## src/rtl/pwm_tone_decoder.sv

```systemverilog
// rtl/pwm_tone_decoder.sv - PWM pair demodulator with zero-crossing period measurement and note decode
// One frame of 2^N ticks yields one sample; rising crossings of the sample stream time the tone in frames.
module pwm_tone_decoder #(
  parameter int N     = 8,
  parameter int HYST  = 8,
  parameter int TOL   = 1,
  parameter int P_D   = 54,
  parameter int P_E   = 48,
  parameter int P_FIS = 43,
  parameter int P_G   = 40,
  parameter int P_A   = 36,
  parameter int P_B   = 32,
  parameter int P_C   = 30,
  parameter int P_DH  = 27
) (
  input  logic         clk,
  input  logic         reset,
  input  logic         sample_tick,
  input  logic         pwm_pos,
  input  logic         pwm_neg,
  output logic [N:0]   sample,
  output logic         sample_valid,
  output logic [7:0]   period,
  output logic [3:0]   note_code,
  output logic         note_valid
);

  typedef enum logic {
    WAIT_NEG = 1'b0,
    ARMED    = 1'b1
  } cross_state_t;

  localparam logic [N-1:0]          FRAME_LAST = {N{1'b1}};
  localparam logic [N-1:0]          FRAME_ONE  = N'(1);
  localparam logic signed [N+1:0]   HYST_POS   = (N+2)'(HYST);
  localparam logic signed [N+1:0]   HYST_NEG   = -HYST_POS;

  logic [N-1:0]        frame_q, frame_d;
  logic [N:0]          pos_cnt_q, pos_cnt_d;
  logic [N:0]          neg_cnt_q, neg_cnt_d;
  logic [N:0]          sample_q, sample_d;
  logic                sample_valid_q, sample_valid_d;
  cross_state_t        state_q, state_d;
  logic [7:0]          per_cnt_q, per_cnt_d;
  logic                started_q, started_d;
  logic [7:0]          period_q, period_d;
  logic [3:0]          note_code_q, note_code_d;
  logic                note_valid_q, note_valid_d;

  logic signed [N+1:0] sample_s;
  logic [7:0]          per_inc;
  logic                rising;

  function automatic logic near(input logic [7:0] p, input int nom);
    logic [8:0] a;
    logic [8:0] b;
    logic [8:0] diff;
    a    = {1'b0, p};
    b    = 9'(nom);
    diff = (a >= b) ? (a - b) : (b - a);
    return diff <= 9'(TOL);
  endfunction

  // Checked from the highest note down so a period sitting between two
  // notes resolves to the shorter nominal period (31 decodes as C, not B).
  function automatic logic [3:0] decode(input logic [7:0] p);
    logic [3:0] code;
    code = 4'd0;
    if      (near(p, P_DH))  code = 4'd8;
    else if (near(p, P_C))   code = 4'd7;
    else if (near(p, P_B))   code = 4'd6;
    else if (near(p, P_A))   code = 4'd5;
    else if (near(p, P_G))   code = 4'd4;
    else if (near(p, P_FIS)) code = 4'd3;
    else if (near(p, P_E))   code = 4'd2;
    else if (near(p, P_D))   code = 4'd1;
    return code;
  endfunction

  assign sample_s = {sample_q[N], sample_q};
  assign per_inc  = per_cnt_q + 8'd1;

  always_comb begin
    frame_d        = frame_q;
    pos_cnt_d      = pos_cnt_q;
    neg_cnt_d      = neg_cnt_q;
    sample_d       = sample_q;
    sample_valid_d = 1'b0;
    if (sample_tick) begin
      frame_d = frame_q + FRAME_ONE;
      if (frame_q == FRAME_LAST) begin
        // The closing tick's own high bits are folded in before the counters clear.
        sample_d       = (pos_cnt_q + {{N{1'b0}}, pwm_pos}) - (neg_cnt_q + {{N{1'b0}}, pwm_neg});
        pos_cnt_d      = '0;
        neg_cnt_d      = '0;
        sample_valid_d = 1'b1;
      end else begin
        pos_cnt_d = pos_cnt_q + {{N{1'b0}}, pwm_pos};
        neg_cnt_d = neg_cnt_q + {{N{1'b0}}, pwm_neg};
      end
    end
  end

  always_comb begin
    state_d      = state_q;
    per_cnt_d    = per_cnt_q;
    started_d    = started_q;
    period_d     = period_q;
    note_code_d  = note_code_q;
    note_valid_d = 1'b0;
    rising       = 1'b0;
    if (sample_valid_q) begin
      if (per_cnt_q != 8'hFF) per_cnt_d = per_inc;
      case (state_q)
        WAIT_NEG: begin
          if (sample_s < HYST_NEG) state_d = ARMED;
        end
        ARMED: begin
          if (sample_s > HYST_POS) begin
            state_d = WAIT_NEG;
            rising  = 1'b1;
          end
        end
        default: state_d = WAIT_NEG;
      endcase
      if (rising) begin
        per_cnt_d = '0;
        if (!started_q) begin
          started_d = 1'b1;
        end else begin
          period_d     = per_inc;
          note_code_d  = decode(per_inc);
          note_valid_d = 1'b1;
        end
      end else if (started_q && per_cnt_q == 8'd254) begin
        // Counter saturates this frame: report silence once and wait for a fresh crossing pair.
        period_d     = 8'hFF;
        note_code_d  = 4'd0;
        note_valid_d = 1'b1;
        started_d    = 1'b0;
        state_d      = WAIT_NEG;
      end
    end
  end

  always_ff @(posedge clk) begin
    if (reset) begin
      frame_q        <= '0;
      pos_cnt_q      <= '0;
      neg_cnt_q      <= '0;
      sample_q       <= '0;
      sample_valid_q <= 1'b0;
      state_q        <= WAIT_NEG;
      per_cnt_q      <= '0;
      started_q      <= 1'b0;
      period_q       <= '0;
      note_code_q    <= '0;
      note_valid_q   <= 1'b0;
    end else begin
      frame_q        <= frame_d;
      pos_cnt_q      <= pos_cnt_d;
      neg_cnt_q      <= neg_cnt_d;
      sample_q       <= sample_d;
      sample_valid_q <= sample_valid_d;
      state_q        <= state_d;
      per_cnt_q      <= per_cnt_d;
      started_q      <= started_d;
      period_q       <= period_d;
      note_code_q    <= note_code_d;
      note_valid_q   <= note_valid_d;
    end
  end

  assign sample       = sample_q;
  assign sample_valid = sample_valid_q;
  assign period       = period_q;
  assign note_code    = note_code_q;
  assign note_valid   = note_valid_q;

endmodule

```

## config.mk

```make
export PLATFORM = ihp-sg13g2
export DESIGN_NAME = pwm_tone_decoder
export DESIGN_NICKNAME = d
export VERILOG_FILES = /design/src/rtl/pwm_tone_decoder.sv
export SDC_FILE = /design/constraint.sdc
export NUM_CORES = 1
export LEC_CHECK = 0
export ABC_AREA = 1
export ABC_CLOCK_PERIOD_IN_PS = 4500
export BUFFER_PORTS_ARGS = -buffer_cell sg13g2_buf_2
export CAP_MARGIN = 10
export CORE_MARGIN = 25
export CORE_UTILIZATION = 30
export DETAILED_ROUTE_END_ITERATION = 7
export GPL_ROUTABILITY_DRIVEN = 0
export HOLD_SLACK_MARGIN = 0.05
export MAX_ROUTING_LAYER = Metal4
export PLACE_DENSITY = 0.49
export SYNTH_ARGS = -nofsm -noshare
export SYNTH_HDL_FRONTEND = slang
export SYNTH_SLANG_ARGS = --single-unit
export TNS_END_PERCENT = 50
```

## constraint.sdc

```tcl
create_clock -name clk -period 4.5 [get_ports clk]
set_clock_uncertainty 0.2 [all_clocks]
set_input_delay 0.9 -clock clk [delete_from_list [all_inputs] [get_ports clk]]
set_output_delay 0.9 -clock clk [all_outputs]
set_load 0.02 [all_outputs]
```

## ihp-sg13g2_excerpts/config.mk

```make
# Excerpt of ihp-sg13g2/config.mk
# The design's config.mk overrides what is set with ?=.
export DONT_USE_CELLS += \
sg13g2_lgcp_1 \
sg13g2_sighold \
sg13g2_slgcp_1 \
sg13g2_dfrbp_2
export MIN_ROUTING_LAYER    ?= Metal2
export MAX_ROUTING_LAYER    ?= Metal5
```

## ihp-sg13g2_excerpts/tech.lef

```lef
# Excerpt of ihp-sg13g2/lef/sg13g2_tech.lef
LAYER Metal1
  TYPE ROUTING ;
  DIRECTION HORIZONTAL ;
  PITCH 0.42 ;
  WIDTH 0.16 ;
END Metal1
LAYER Metal2
  TYPE ROUTING ;
  DIRECTION VERTICAL ;
  PITCH 0.48 ;
  WIDTH 0.20 ;
END Metal2
LAYER Metal3
  TYPE ROUTING ;
  DIRECTION HORIZONTAL ;
  PITCH 0.42 ;
  WIDTH 0.20 ;
END Metal3
LAYER Metal4
  TYPE ROUTING ;
  DIRECTION VERTICAL ;
  PITCH 0.48 ;
  WIDTH 0.20 ;
END Metal4
LAYER Metal5
  TYPE ROUTING ;
  DIRECTION HORIZONTAL ;
  PITCH 0.42 ;
  WIDTH 0.20 ;
END Metal5
# Excerpt of ihp-sg13g2/lef/sg13g2_stdcell.lef
SITE CoreSite
  CLASS CORE ;
  SIZE 0.48 BY 3.78 ;
END CoreSite
```

## ihp-sg13g2_excerpts/setRC.tcl

```tcl
# Excerpt of ihp-sg13g2/setRC.tcl
# Resistance in kohm and capacitance in pF, per um of wire. Final timing uses extracted values instead.
set_layer_rc -layer Metal2 -resistance 2.53519E-03 -capacitance 1.69121E-04
set_layer_rc -layer Metal3 -resistance 1.54329E-03 -capacitance 1.82832E-04
set_layer_rc -layer Metal4 -resistance 6.31424E-04 -capacitance 1.66454E-04
set_layer_rc -layer Metal5 -resistance 6.84051E-04 -capacitance 8.57431E-05
set_wire_rc -signal -resistance 2.07259E-03 -capacitance 1.73072E-04
set_wire_rc -clock -resistance 2.48603E-03 -capacitance 1.44812E-04
```

## ihp-sg13g2_excerpts/cells.lib

```liberty
/* An excerpt, not the whole library; the values are those that the flow read. Cells: for some kinds
   of gate, the type with the most instances after synthesis of the first run. Some cells of the
   worst setup path after layout of the first run are included. Delay tables are given for some arcs
   of that path. The other tables are samples, cut to their first index points. Everything else is
   left out. */
/* ihp-sg13g2/lib/sg13g2_stdcell_typ_1p20V_25C.lib */
library (sg13g2_stdcell_typ_1p20V_25C) {
  delay_model : table_lookup;
  capacitive_load_unit (1,pf);
  leakage_power_unit : "1pW";
  time_unit : "1ns";
  voltage_unit : "1V";
  nom_temperature : 25;
  nom_voltage : 1.2;
  operating_conditions (sg13g2_stdcell_typ_1p20V_25C) {
    process : 1;
    temperature : 25;
    voltage : 1.2;
  }
  lu_table_template (TIMING_DELAY_7x7ds1) {
    variable_1 : input_net_transition;
    variable_2 : total_output_net_capacitance;
  }
  power_lut_template (passive_POWER_7x1ds1) {
    variable_1 : input_transition_time;
  }
  cell (sg13g2_dfrbpq_1) {
    area : 48.9888;
    cell_leakage_power : 510.516;
    pin (Q) {
      direction : "output";
      function : "IQ";
      max_capacitance : 0.3;
    }
    pin (CLK) {
      direction : "input";
      capacitance : 0.00276968;
      rise_capacitance : 0.00296935;
      fall_capacitance : 0.00253673;
      internal_power () {
        rise_power (passive_POWER_7x1ds1) {
          index_1 ("0.0186, 0.0966, 0.174");
          values ( \
            "0.0110468, 0.0106605, 0.0106869" \
          );
        }
      }
    }
    pin (D) {
      direction : "input";
      capacitance : 0.00141962;
      rise_capacitance : 0.00140953;
      fall_capacitance : 0.00142972;
    }
    pin (RESET_B) {
      direction : "input";
      capacitance : 0.00508666;
      rise_capacitance : 0.00509659;
      fall_capacitance : 0.00507838;
    }
    ff (IQ,IQN) {
      clear : "RESET_B'";
      clocked_on : "CLK";
      next_state : "D";
    }
  }
  cell (sg13g2_inv_1) {
    area : 5.4432;
    cell_leakage_power : 63.0032;
    pin (Y) {
      direction : "output";
      function : "!(A)";
      max_capacitance : 0.3;
    }
    pin (A) {
      direction : "input";
      capacitance : 0.00286745;
      rise_capacitance : 0.0029192;
      fall_capacitance : 0.00281571;
    }
  }
  cell (sg13g2_nand2_1) {
    area : 7.2576;
    cell_leakage_power : 81.2456;
    pin (Y) {
      direction : "output";
      function : "!(A*B)";
      max_capacitance : 0.3;
    }
    pin (A) {
      direction : "input";
      capacitance : 0.00288593;
      rise_capacitance : 0.00292764;
      fall_capacitance : 0.00284422;
    }
    pin (B) {
      direction : "input";
      capacitance : 0.00297812;
      rise_capacitance : 0.00309603;
      fall_capacitance : 0.0028602;
    }
  }
  cell (sg13g2_nand4_1) {
    area : 10.8864;
    pin (Y) {
      direction : "output";
      function : "!(A*B*C*D)";
      max_capacitance : 0.3;
      timing () {
        related_pin : "D";
        timing_sense : negative_unate;
        timing_type : combinational;
        cell_fall (TIMING_DELAY_7x7ds1) {
          index_1 ("0.0186, 0.0966, 0.174, 0.3294, 0.6408, 1.263, 2.5074");
          index_2 ("0.001, 0.0234, 0.039, 0.0648, 0.108, 0.18, 0.3");
          values ( \
            "0.0829563, 0.26089, 0.383439, 0.585524, 0.924268, 1.4886, 2.429", \
            "0.108794, 0.289985, 0.412895, 0.615797, 0.954387, 1.51909, 2.45905", \
            "0.1265, 0.313436, 0.436884, 0.639755, 0.978807, 1.54337, 2.48389", \
            "0.15249, 0.354015, 0.480567, 0.684932, 1.02435, 1.58912, 2.53059", \
            "0.187634, 0.422377, 0.557601, 0.77073, 1.11463, 1.68012, 2.62139", \
            "0.228723, 0.531543, 0.685669, 0.918641, 1.28188, 1.86062, 2.80524", \
            "0.284925, 0.693449, 0.885356, 1.15815, 1.56272, 2.18255, 3.1595" \
          );
        }
      }
    }
    pin (A) {
      direction : "input";
      capacitance : 0.00287103;
      rise_capacitance : 0.00290247;
      fall_capacitance : 0.00283958;
    }
    pin (B) {
      direction : "input";
      capacitance : 0.00301034;
      rise_capacitance : 0.00310698;
      fall_capacitance : 0.00291369;
    }
    pin (C) {
      direction : "input";
      capacitance : 0.00302907;
      rise_capacitance : 0.00313842;
      fall_capacitance : 0.00291972;
    }
    pin (D) {
      direction : "input";
      capacitance : 0.00299934;
      rise_capacitance : 0.00312127;
      fall_capacitance : 0.00287742;
    }
  }
  cell (sg13g2_nor2_1) {
    area : 7.2576;
    cell_leakage_power : 82.9235;
    pin (Y) {
      direction : "output";
      function : "!(A+B)";
      max_capacitance : 0.3;
    }
    pin (A) {
      direction : "input";
      capacitance : 0.00304068;
      rise_capacitance : 0.00301218;
      fall_capacitance : 0.00306918;
    }
    pin (B) {
      direction : "input";
      capacitance : 0.00291906;
      rise_capacitance : 0.00299277;
      fall_capacitance : 0.00284534;
    }
  }
  cell (sg13g2_o21ai_1) {
    area : 9.072;
    cell_leakage_power : 126.64;
    pin (Y) {
      direction : "output";
      function : "!((A1+A2)*B1)";
      max_capacitance : 0.3;
    }
    pin (A1) {
      direction : "input";
      capacitance : 0.00337155;
      rise_capacitance : 0.00346418;
      fall_capacitance : 0.00327892;
    }
    pin (A2) {
      direction : "input";
      capacitance : 0.0033406;
      rise_capacitance : 0.00352754;
      fall_capacitance : 0.00315366;
    }
    pin (B1) {
      direction : "input";
      capacitance : 0.00320963;
      rise_capacitance : 0.00329962;
      fall_capacitance : 0.00311964;
    }
  }
  cell (sg13g2_xnor2_1) {
    area : 14.5152;
    pin (Y) {
      direction : "output";
      function : "!(A^B)";
      max_capacitance : 0.3;
      timing () {
        related_pin : "B";
        timing_sense : non_unate;
        timing_type : combinational;
        cell_rise (TIMING_DELAY_7x7ds1) {
          index_1 ("0.0186, 0.0966, 0.174, 0.3294, 0.6408, 1.263, 2.5074");
          index_2 ("0.001, 0.0234, 0.039, 0.0648, 0.108, 0.18, 0.3");
          values ( \
            "0.04714, 0.18021, 0.270233, 0.418857, 0.667403, 1.08137, 1.77114", \
            "0.0754391, 0.216223, 0.306536, 0.455278, 0.70431, 1.11826, 1.80917", \
            "0.0931871, 0.250497, 0.341779, 0.490536, 0.739384, 1.15429, 1.84316", \
            "0.117208, 0.310498, 0.410206, 0.56315, 0.812356, 1.22616, 1.91621", \
            "0.149833, 0.402467, 0.524303, 0.697577, 0.959387, 1.37655, 2.06584", \
            "0.191337, 0.52849, 0.685582, 0.903255, 1.20989, 1.66133, 2.36013", \
            "0.243792, 0.692733, 0.905899, 1.19166, 1.58563, 2.13011, 2.91259" \
          );
        }
      }
    }
    pin (A) {
      direction : "input";
      capacitance : 0.00562179;
      rise_capacitance : 0.00565498;
      fall_capacitance : 0.0055886;
    }
    pin (B) {
      direction : "input";
      capacitance : 0.00508831;
      rise_capacitance : 0.00510961;
      fall_capacitance : 0.00506701;
    }
  }
}
```

The excerpt's cells in the synthesized netlist of the first run
{"cell": "nand2_1", "n": 74, "area_um2": 537.1}
{"cell": "nor2_1", "n": 61, "area_um2": 442.7}
{"cell": "dfrbpq_1", "n": 59, "area_um2": 2890.3}
{"cell": "o21ai_1", "n": 38, "area_um2": 344.7}
{"cell": "inv_1", "n": 38, "area_um2": 206.8}
{"cell": "xnor2_1", "n": 17, "area_um2": 246.8}
{"cell": "nand4_1", "n": 9, "area_um2": 98.0}
{"cell": "types not in the excerpt (22)", "n": 171, "area_um2": 1723.0}
{"cell": "total", "n": 467, "area_um2": 6489.4}

Cell delays on the worst setup path of the routed design of the first run
Extracted parasitics: loads include the wires, and delays are computed at the effective capacitance, not at the whole load.
{"block": "layout_launch", "path_kind": "input port to flip-flop", "input_arrival_ns": 0.9000}
{"cell": "buf_2", "arc": "A to X", "edges": "rise to rise", "input_wire_delay_ns": 0.0001, "in_slew_ns": 0.0001, "load_cap_pF": 0.0189, "arc_delay_ns": 0.0744}
{"cell": "nand4_1", "arc": "D to Y", "edges": "rise to fall", "input_wire_delay_ns": 0.0003, "in_slew_ns": 0.0478, "load_cap_pF": 0.0185, "arc_delay_ns": 0.2328}
{"cell": "nor3_1", "arc": "C to Y", "edges": "fall to rise", "input_wire_delay_ns": 0.0003, "in_slew_ns": 0.2330, "load_cap_pF": 0.0125, "arc_delay_ns": 0.2250}
{"cell": "nand2_1", "arc": "A to Y", "edges": "rise to fall", "input_wire_delay_ns": 0.0001, "in_slew_ns": 0.2113, "load_cap_pF": 0.0103, "arc_delay_ns": 0.1302}
{"cell": "nor2b_1", "arc": "A to Y", "edges": "fall to rise", "input_wire_delay_ns": 0.0001, "in_slew_ns": 0.1000, "load_cap_pF": 0.0095, "arc_delay_ns": 0.1139}
{"cell": "xor2_1", "arc": "B to X", "edges": "rise to rise", "input_wire_delay_ns": 0.0000, "in_slew_ns": 0.1040, "load_cap_pF": 0.0141, "arc_delay_ns": 0.1847}
{"cell": "xnor2_1", "arc": "B to Y", "edges": "rise to rise", "input_wire_delay_ns": 0.0001, "in_slew_ns": 0.1411, "load_cap_pF": 0.0101, "arc_delay_ns": 0.1466}
{"cell": "nand2_2", "arc": "B to Y", "edges": "rise to fall", "input_wire_delay_ns": 0.0001, "in_slew_ns": 0.1238, "load_cap_pF": 0.0110, "arc_delay_ns": 0.0881}
{"cell": "nand2_1", "arc": "A to Y", "edges": "fall to rise", "input_wire_delay_ns": 0.0000, "in_slew_ns": 0.0535, "load_cap_pF": 0.0037, "arc_delay_ns": 0.0411}
{"cell": "nand2_1", "arc": "A to Y", "edges": "rise to fall", "input_wire_delay_ns": 0.0000, "in_slew_ns": 0.0375, "load_cap_pF": 0.0043, "arc_delay_ns": 0.0502}
{"cell": "nand3_1", "arc": "A to Y", "edges": "fall to rise", "input_wire_delay_ns": 0.0000, "in_slew_ns": 0.0437, "load_cap_pF": 0.0035, "arc_delay_ns": 0.0409}
{"cell": "nand2_1", "arc": "A to Y", "edges": "rise to fall", "input_wire_delay_ns": 0.0000, "in_slew_ns": 0.0552, "load_cap_pF": 0.0020, "arc_delay_ns": 0.0452}
{"block": "layout_capture", "arrival_ns": 2.2745, "t_required_ns": 4.4695, "setup_slack_ns": 2.1950}

==> results.md, run 1 <==
- Status: finished, violations left
- Failing checks: fanout limit
- CTS Sinks: 59
- Period minus WS final: between 2 and 2.5 ns
- # Taps: 0
- R2r setup slk: 2.31 ns
- CTS tree: done
- Grt ovf: 0
- Max Slew Vio Count: 0
- Nets: 578
- Leakage dissipation: 850.6 nW
- Via density: around 5.5
- Type of origin of the critical path: input pin
- Final worst-path cycle share: 51.22%
- P&R area growth vs syn: 21.72%
- Clock Latency Late Sink: just under 0.3 ns
- Die H: 197.1 µm
- Post-CTS Resized: 0
- Relative slew slack: 78.80%
- Ratio of cells with drive above 1 in the final layout: between 10% and 20%
- Max-fanout violation count: 1
- First-pass GRT wire length: between 20000 and 25000 µm
- Power share of the combinational group: 2.7%
- Port buffer count: 27
- Htree depth: 4
- Drt wl/cell: 21.30 µm
- Total power: 1.494 mW
- Critical path data required time: 4.47 ns
- Commonest non-fill, non-tap cells in the layout: nand2_1 (74), nor2_1 (61), dfrbpq_1 (59), tiehi (59), inv_1 (43)
- Setup TNS: 0 ns
- RSZ-0062 raised after global routing: no
- Mapped Avg Cell Area: between 10 and 15 µm²
- Routed Wire Length: 12270 µm
- Max Cap Viol: 0
- 1st-pass router iterations: 4
- Crit Path Max Fanout: 4
- Clk network pwr share: between 40% and 50%
- Mapped Cells: ~470
- Worst Hold End: period[6]$_SDFFE_PP0P_
- Setup bufs post-CTS: 0
- Total GRT Usage: 6.217%
- Max Freq: 433.8 MHz
- Yosys synthesis warning count: 1
- Clk slew on worst S/H paths: 0.03 ns
- Hold path cells: 2
- FF-to-FF End: note_code[2]$_SDFFE_PP0P_
- Netlist Area Pre-Place: roughly 6500 µm²
- Min-delay src: period[6]$_SDFFE_PP0P_
- Final hold vios: 0
- Die ar.: 38840 µm²
- Cell Pwr Density: 189.1 nW/µm²
- Slew @ Worst Pin: between 0.5 and 0.6 ns
- Hold Path Class: reg2reg
- Initial core utilization: 30.86%
- Synth unique cells: 29
- Initial antenna violation count: 0
- Clk buf depth: 2
- P_sw: 0.2336 mW
- WS Path Type: in2reg
- DRT iter0 DRCs: 131
- Number of setup violations in the final report: 0
- Crit end category: register
- Largest net degree at the start of global routing: 17
- Most common cell after layout, fill and taps aside: nand2_1
- Row count: 38
- Sequential share of the synthesized area: 44.54%
- Vias in the first global route: 3338
- Sequential power share: a little under half
- Max IR drop VDD: 3.684 mV
- Sw Ratio: 15.64%
- DRC: 0
- CTS buffer count: 17
- R2r worst-path depth: 14
- Via count: ~3100
- Clk root buf: buf_8
- Cell-internal power: 1.259 mW
- Hold-fix buffers, CTS: 0
- RR Startpoint: per_cnt_q[0]$_SDFFE_PP0P_
- Worst path arrival time: roughly 2.3 ns
- Flops & latches, synth: 59
- Core Area: 21030 µm²
- Ant. Diodes: 0
- Width of the die: ~200 µm
- DP HPWL: 9710 µm
- IO Count: 28
- Routed Antenna Nets: 0
[state kept, by name (all words and copies together) (netlist names)]
name / flops
sample_valid: 1
period: 8
per_cnt_q: 8
neg_cnt_q: 9
state_q: 1
note_valid: 1
frame_q: 8
pos_cnt_q: 9
sample: 9
started_q: 1
note_code: 4
[worst max path at each step]
stage	startpoint	endpoint	slack, ns	depth (start not counted)
after floorplan	pwm_neg	sample[8]$_SDFFE_PP0P_	2.16	18
after global placement	pwm_pos	sample[8]$_SDFFE_PP0P_	1.90	12
after detailed placement	pwm_pos	sample[8]$_SDFFE_PP0P_	1.87	12
after CTS	pwm_pos	sample[8]$_SDFFE_PP0P_	2.17	12
after global routing	pwm_neg	sample[8]$_SDFFE_PP0P_	1.96	16
final	pwm_pos	sample[8]$_SDFFE_PP0P_	2.20	12
[synth_stat cells]
cell | count | area share, %
inv_4 | 4 | 0.67
buf_4 | 1 | 0.22
nor2_2 | 7 | 1.2
buf_8 | 2 | 0.73
nand2_1 | 74 | 8.3
nand2_2 | 14 | 2.3
dfrbpq_1 | 59 | 45
xor2_1 | 11 | 2.5
nand4_1 | 9 | 1.5
xnor2_1 | 17 | 3.8
o21ai_1 | 38 | 5.3
a22oi_1 | 18 | 3.0
nor2_1 | 61 | 6.8
a21oi_1 | 34 | 4.8
nand2b_1 | 10 | 1.4
a21o_1 | 1 | 0.20
inv_2 | 3 | 0.34
nor4_1 | 3 | 0.50
and3_1 | 1 | 0.20
inv_1 | 38 | 3.2
a221oi_1 | 1 | 0.22
and2_1 | 3 | 0.42
dlygate4sd2_1 | 1 | 0.22
tiehi | 1 | 0.11
nor2b_1 | 10 | 1.4
nand3_1 | 18 | 2.5
nor3_1 | 16 | 2.2
nand3b_1 | 1 | 0.20
buf_1 | 11 | 1.2
[power groups by stage]
| stage | logic (mW) | registers [mW] | clock network [mW] |
|---|---|---|---|
| CTS | 0.0395 | 0.716 | 0.753 |
| global route | 0.0466 | 0.716 | 0.778 |
| detailed placement | 0.0393 | 0.722 | 0 |
| global placement | 0.0389 | 0.722 | 0 |
| floorplan | 0.0320 | 0.722 | 0 |
| finish | 0.0397 | 0.716 | 0.738 |
[layer usage]
layer	vias up	track usage [%]	part of all wire, %	routed length (µm)
Metal1	1742	-	-	-
Metal2	1352	11.42	55	6732
Metal3	49	7.005	43	5267
Metal4	0	0	2.2	266
Metal5	-	-	0	0
[logic make-up (layout without fill, tap and decap cells)]
| kind of cell | count (synthesis) | in the layout | synth area share [%] |
|---|---|---|---|
| simple gates | 227 | 227 | 28.99 |
| buf+inv | 60 | 111 | 6.598 |
| other cells | 1 | 59 | 0.1118 |
| xor+xnor | 28 | 28 | 6.263 |
| flops | 59 | 59 | 44.54 |
| compound gates | 92 | 92 | 13.49 |
[worst max-delay path, cell delays in order]
cell and delay (ns):
buf_2 0.07, nand4_1 0.23, nor3_1 0.23, nand2_1 0.13, nor2b_1 0.11, xor2_1 0.18, xnor2_1 0.15, nand2_2 0.09
nand2_1 0.04, nand2_1 0.05, nand3_1 0.04, nand2_1 0.05
[cell type report]
type	instances	area (µm²)
Sequential cell	59	2890
Multi-Input combinational cell	347	3164
Inverter	45	272.2
Fill cell	1388	13130
Clock inverter	5	27.22
Clock buffer	17	749.3
Timing Repair Buffer	44	368.3
Tie cell	59	428.2
[per-stage QoR]
stage               setup slack, ns  hold WS, ns  std cells  instance area (µm²)  utilization (%)
detailed placement            1.868      0.07923        554                 7123            33.87
floorplan                     2.155      0.06756        525                 6911                -
global route                  1.963       0.1169        576                 7900            37.57
CTS                           2.174      0.08807        576                 7900            37.57
global placement              1.903      0.08238        554                 7123            33.87
finish                        2.195      0.08773        576                 7900            37.57
Note: power is estimated with default switching activity, not from simulation.
==> inputs of run 2 (changes only) <==
--- a/config.mk
+++ b/config.mk
@@ -5,8 +5,8 @@
 export SDC_FILE = /design/constraint.sdc
 export NUM_CORES = 1
 export LEC_CHECK = 0
-export ABC_AREA = 1
-export ABC_CLOCK_PERIOD_IN_PS = 4500
+export ABC_AREA = 0
+export ABC_CLOCK_PERIOD_IN_PS = 2100
 export BUFFER_PORTS_ARGS = -buffer_cell sg13g2_buf_2
 export CAP_MARGIN = 10
 export CORE_MARGIN = 25
@@ -15,7 +15,7 @@
 export GPL_ROUTABILITY_DRIVEN = 0
 export HOLD_SLACK_MARGIN = 0.05
 export MAX_ROUTING_LAYER = Metal4
-export PLACE_DENSITY = 0.49
+export PLACE_DENSITY = 0.5
 export SYNTH_ARGS = -nofsm -noshare
 export SYNTH_HDL_FRONTEND = slang
 export SYNTH_SLANG_ARGS = --single-unit
==> constraint.sdc (replaced) <==
create_clock -name clk -period 2.1 [get_ports clk]
set_clock_uncertainty 0.2 [all_clocks]
set_input_delay 0.42 -clock clk [delete_from_list [all_inputs] [get_ports clk]]
set_output_delay 0.42 -clock clk [all_outputs]
set_load 0.02 [all_outputs]
==> run 2 against run 1 <==
Against the previous run: the run still ends with fanout limit unresolved; largest cell class unchanged; critical path type is now reg2reg; non-clock buffer count up 61; critical path depth down 2; clock power grew 110%; global-route usage grew 0.41 points; die area rose by 11%; register-to-register slack got worse by 2.2 ns; flip-flop and latch count is the same; power increased by 120%; critical endpoint is now sample[7]$_SDFFE_PP0P_; count of clock-buffer cells in the layout unchanged.
==> results.md, run 2 <==
- Status: finished, violations left
- Failing checks: fanout limit
- Final core occ: 37.11%
- Ratio of cells with drive above 1 in the final layout: between 8 and 9%
- R2r setup slk: 0.16 ns
- Number of setup violations in the final report: 0
- Commonest non-fill, non-tap cells in the layout: nor2_1 (76), buf_1 (72), dfrbpq_1 (59), tiehi (59), a21oi_1 (54)
- Top cell type's share of synthesized area: 38.86%
- Clk slew on worst S/H paths: 0.03 ns
- Die ar.: about 43000 µm²
- RSZ-0062 raised after global routing: no
- Critical path depth: 10
- Critical path cell sequence: and4_1 -> buf_1 -> nand3_1 -> xor2_1 -> a21oi_1 -> o21ai_1 -> mux2_1 -> a22oi_1 -> and3_1 -> or3_1
- Largest stage delay on the critical path: 0.28 ns
- Cell Pwr Density: 356.5 nW/µm²
- Die H: around 210 µm
- Sequential power share: 47.8%
- CTS tree: done
- Largest net degree at the start of global routing: 17
- Initial core utilization: 30.58%
- DRT iter0 DRCs: 221
- Leakage dissipation: 991.4 nW
- 1st-pass router iterations: 4
- Setup TNS: 0 ns
- Row count: 41
- Placed cell areas: just over 8000 µm²
- Mapped Avg Cell Area: 13.83 µm²
- Hold-fix buffers, CTS: 0
- Routed Wire Length: 14400 µm
- Grt ovf: 0
- Post-CTS Resized: 0
- Routed Antenna Nets: 0
- Ant. Diodes: 0
- Worst path arrival time: 1.92 ns
- Setup bufs post-CTS: 0
- Via density: 5.735
- Max Freq: 514.8 MHz
- Synth area leaders: dfrbpq_1 (39%), nor2_1 (7.4%), a21oi_1 (6.7%)
- R2r worst-path depth: 10
- Sequential share of the synthesized area: 38.86%
- Core Area: 24330 µm²
- Clk buf depth: 2
- Htree depth: 4
- Synth unique cells: 34
- P&R area growth vs syn: 21.37%
- Most common cell in the netlist: nor2_1
- Max Slew Vio Count: 0
- Cell-internal power: 2.713 mW
- IO Count: 28
- Most common cell after layout, fill and taps aside: nor2_1
- DP HPWL: 11340 µm
- Relative slew slack: 83.67%
- Cell area after layout: 9028 µm²
- # Taps: 0
- Synth cell count leaders: nor2_1 (76), dfrbpq_1 (59), a21oi_1 (55)
- Sw Ratio: 15.68%
- Initial antenna violation count: 0
- Final hold vios: 0
- Mapped Cells: roughly 540
- Type of origin of the critical path: register
- Clk network pwr share: 49.0%
- DRC: 0
- Max-fanout violation count: 1
- Vias in the first global route: 3946
- Final worst setup slack: 0.1576 ns
- Yosys top cell by area: dfrbpq_1
- P_sw: 0.5045 mW
- Netlist Area Pre-Place: 7439 µm²
- Clk root buf: buf_8
- RR Startpoint: pos_cnt_q[1]$_SDFFE_PP0P_
- Slowest cell on crit path: dfrbpq_1
- First-pass GRT wire length: around 24000 µm
- Critical path data required time: about 2.1 ns
- Flops & latches, synth: approximately 60
- Power share of the combinational group: under 10%
- Drt wl/cell: 21.45 µm
- Hold Path Class: reg2reg
- Dpl ws: -0.05853 ns
- Finished Layout Cells: 671
- Crit path from: pos_cnt_q[1]$_SDFFE_PP0P_
- Total GRT Usage: under 10%
- Buf/Inv on CP: 1
- Max Cap Viol: 0
- Slew @ Worst Pin: between 0.4 and 0.5 ns
- Via count: 3848
- WS Path Type: reg2reg
- Cell class contributing the biggest share of worst-path delay: simple AND/OR/NAND/NOR gates
- Width of the die: 207.5 µm
- Nets: 673
- Hold path cells: 2
- Port buffer count: 27
- Crit end category: register
- Most used DFF post-synth: dfrbpq_1
- Max IR drop VDD: ~6.2 mV
- Final worst-path cycle share: 92.50%
- Post-Place Cells: 649
- CTS buffer count: 17
- FF-to-FF End: sample[7]$_SDFFE_PP0P_
- Clock Latency Late Sink: 0.30 ns
- CTS Sinks: 59
- Crit Path Max Fanout: 8
- Period minus WS final: 1.942 ns
- Yosys synthesis warning count: 1
- Crit path capture: sample[7]$_SDFFE_PP0P_
-- run 2: cells by family after synthesis --
family | count (synthesis) | synth area share [%]
AND/OR/NAND/NOR | 218 | 25.76
AO/OA/AOI/OAI | 134 | 17.97
buffers and inverters | 79 | 7.830
flip-flops | 59 | 38.86
XOR/XNOR | 41 | 8.000
multiplexers | 6 | 1.488
other | 1 | 0.09757
-- run 2: how the worst min path moves through the flow --
| stage | from | endpoint | slack (ns) |
|---|---|---|---|
| 2_1_floorplan | pos_cnt_q[8]$_SDFFE_PP0P_ | pos_cnt_q[8]$_SDFFE_PP0P_ | 0.1 |
| 3_3_place_gp | period[2]$_SDFFE_PP0P_ | period[2]$_SDFFE_PP0P_ | 0.09 |
| 3_5_place_dp | period[2]$_SDFFE_PP0P_ | period[2]$_SDFFE_PP0P_ | 0.1 |
| 4_1_cts | period[2]$_SDFFE_PP0P_ | period[2]$_SDFFE_PP0P_ | 0.11 |
| 5_1_grt | reset | pos_cnt_q[8]$_SDFFE_PP0P_ | 0.11 |
| 6_report | period[2]$_SDFFE_PP0P_ | period[2]$_SDFFE_PP0P_ | 0.1 |
-- run 2: per-stage QoR --
stage / power (mW) / hold WS [ns]
final: 3.219 / 0.09945
after global routing: 3.320 / 0.1117
after CTS: 3.252 / 0.1053
after detailed placement: 1.653 / 0.09633
after global placement: 1.651 / 0.09235
after floorplan: 1.625 / 0.09743
-- run 2: power by group through the flow --
stage	logic, mW	registers, mW	clock network [mW]
2_1_floorplan	0.0784	1.55	0
3_3_place_gp	0.101	1.55	0
3_5_place_dp	0.103	1.55	0
4_1_cts	0.103	1.54	1.61
5_1_grt	0.119	1.54	1.66
6_report	0.104	1.54	1.58
-- run 2: worst min-delay path, delay by kind of cell (launching register included) --
| family | cells | cell delay, ns |
|---|---|---|
| DFF | 1 | 0.17 |
| AOI/OAI and AO/OA | 1 | 0.06 |
| buffers and inverters | 1 | 0.03 |
-- run 2: cell type report --
| class | instances | area, µm² |
|---|---|---|
| Inverter | 27 | 147.0 |
| Timing Repair Buffer | 105 | 821.9 |
| Tie cell | 59 | 428.2 |
| Clock buffer | 17 | 749.3 |
| Clock inverter | 5 | 27.22 |
| Sequential cell | 59 | 2890 |
| Fill cell | 1594 | 15300 |
| Multi-Input combinational cell | 399 | 3964 |
-- run 2: layer usage --
layer	global-route usage [%]	routed length, µm	vias up
Metal3	7.146	5934	39
Metal2	12.57	8319	1722
Metal5	-	0	-
Metal1	-	-	2087
Metal4	0	142	0
==> inputs of run 3 (changes only) <==
--- a/config.mk
+++ b/config.mk
@@ -8,7 +8,8 @@
 export ABC_AREA = 0
 export ABC_CLOCK_PERIOD_IN_PS = 2100
 export BUFFER_PORTS_ARGS = -buffer_cell sg13g2_buf_2
-export CAP_MARGIN = 10
+export CAP_MARGIN = 25
+export CORE_ASPECT_RATIO = 0.9
 export CORE_MARGIN = 25
 export CORE_UTILIZATION = 30
 export DETAILED_ROUTE_END_ITERATION = 7
==> run 3 against run 2 <==
Against the previous run: the run still ends with fanout limit unresolved; count of clock-buffer cells in the layout did not move; critical endpoint unchanged; sequential share of layout area rose by 0.097 points; cell area fell by 0.30%; combinational power barely moved; setup slack improved by 0.025 ns; fmax rose by 1.3%.
==> results.md, run 3 (synthesized netlist as in run 2, its figures left out) <==
- Setup bufs post-CTS: 0
- Cell Pwr Density: about 360 nW/µm²
- Max-fanout violation count: 1
- Commonest non-fill, non-tap cells in the layout: nor2_1 (76), buf_1 (61), dfrbpq_1 (59), tiehi (59), a21oi_1 (55)
- Ratio of cells with drive above 1 in the final layout: 8.886%
- Max Slew Vio Count: 0
- Row count: 39
- Type of origin of the critical path: register
- Cell class contributing the biggest share of worst-path delay: simple AND/OR/NAND/NOR gates
- Initial core utilization: a little under a third
- Ant. Diodes: 0
- Status: finished, violations left
- WS Path Type: reg2reg
- Crit path from: pos_cnt_q[1]$_SDFFE_PP0P_
- CTS tree: done
- Initial antenna violation count: 0
- Max Cap Viol: 0
- Leakage dissipation: a little under 1000 nW
- Total power: 3.222 mW
- Slew @ Worst Pin: 0.4925 ns
- RR Startpoint: pos_cnt_q[1]$_SDFFE_PP0P_
- Slowest cell on crit path: dfrbpq_1
- Max IR drop VDD: 3.507 mV
- DP HPWL: around 11000 µm
- CTS buffer count: 17
- Crit Path Max Fanout: 8
- Final hold vios: 0
- Clk slew on worst S/H paths: 0.03 ns
- DRT iter0 DRCs: 146
- Drt wl/cell: 21.89 µm
- R2r worst-path depth: 11
- Via density: 5.663
- Via count: 3760
- Max Freq: 521.6 MHz
- Core Area: 24340 µm²
- Vias in the first global route: 3909
- Most common cell after layout, fill and taps aside: nor2_1
- Number of setup violations in the final report: 0
- Port buffer count: 27
- Post-Place Cells: 640
- Crit path capture: sample[7]$_SDFFE_PP0P_
- FF-to-FF End: sample[7]$_SDFFE_PP0P_
- Routed Antenna Nets: 0
- Width of the die: 216.0 µm
- Critical path depth: 11
- Die H: 199.4 µm
- Clk root buf: buf_8
- Hold Path Class: reg2reg
- Hold-fix buffers, CTS: 0
- Largest stage delay on the critical path: 0.27 ns
- Crit end category: register
- Final worst-path cycle share: 91.30%
- Placed cell areas: about 8200 µm²
- Critical path cell sequence: and4_1 -> buf_1 -> nand3_1 -> buf_4 -> xor2_1 -> a21oi_1 -> o21ai_1 -> mux2_1 -> a22oi_1 -> and3_1 -> or3_1
- Cell area after layout: roughly 9000 µm²
- Grt ovf: 0
- Post-CTS Resized: 0
- Critical path data required time: 2.08 ns
- Final core occ: 36.98%
- Routed Wire Length: 14530 µm
- Relative slew slack: 80.36%
- Die ar.: 43070 µm²
- Buf/Inv on CP: 2
- Nets: 666
- 1st-pass router iterations: 4
- CTS Sinks: 59
- Largest net degree at the start of global routing: 17
- Total GRT Usage: 6.594%
- Finished Layout Cells: 664
- Worst path arrival time: between 1.5 and 2 ns
- Clk buf depth: 2
- Htree depth: 4
- Final worst setup slack: 0.1828 ns
- Clock Latency Late Sink: 0.30 ns
- P&R area growth vs syn: 21.00%
- # Taps: 0
- Period minus WS final: 1.917 ns
- Failing checks: fanout limit
- First-pass GRT wire length: around 24000 µm
- DRC: 0
- R2r setup slk: 0.18 ns
- IO Count: 28
- Dpl ws: -0.06457 ns
- RSZ-0062 raised after global routing: no
run 3: report_power, final:
| group | switching [mW] | internal [mW] |
|---|---|---|
| sequential | 0.00621 | 1.53 |
| combinational | 0.0665 | 0.0373 |
| clock | 0.435 | 1.14 |
| total | 0.508 | 2.71 |
run 3: metrics by stage:
stage,TNS (ns),hold WS [ns]
floorplan,0,0.09743
finish,0,0.1004
global placement,-0.03960,0.09641
CTS,0,0.1065
global route,0,0.1066
detailed placement,-0.1114,0.09754
run 3: worst min path at each step:
stage	start	to	slack, ns	cells after the start
after floorplan	pos_cnt_q[8]$_SDFFE_PP0P_	pos_cnt_q[8]$_SDFFE_PP0P_	0.1	2
after global placement	period[4]$_SDFFE_PP0P_	period[4]$_SDFFE_PP0P_	0.1	2
after detailed placement	period[4]$_SDFFE_PP0P_	period[4]$_SDFFE_PP0P_	0.1	2
after CTS	period[4]$_SDFFE_PP0P_	period[4]$_SDFFE_PP0P_	0.11	2
after global routing	reset	frame_q[0]$_SDFFE_PP0P_	0.11	2
final	period[4]$_SDFFE_PP0P_	period[4]$_SDFFE_PP0P_	0.10	2
run 3: layout make-up:
class	instances	area, µm²
timing repair buffer	98	800.2
clock inverter	5	27.22
tie	59	428.2
clock buffer	17	749.3
inverter	27	147.0
multi-input combinational	399	3959
sequential	59	2890
fill	1602	15340
run 3: layer usage:
layer,track usage (%),up-vias,wire length [µm]
Metal1,-,2068,-
Metal2,10.99,1642,7467
Metal3,8.325,50,6876
Metal4,0,0,188
Metal5,-,-,0
run 3: tightest hold or removal path, stage by stage, from the launching register on:
cell      delay [ns]
dfrbpq_1        0.17
inv_1           0.03
a221oi_1        0.06
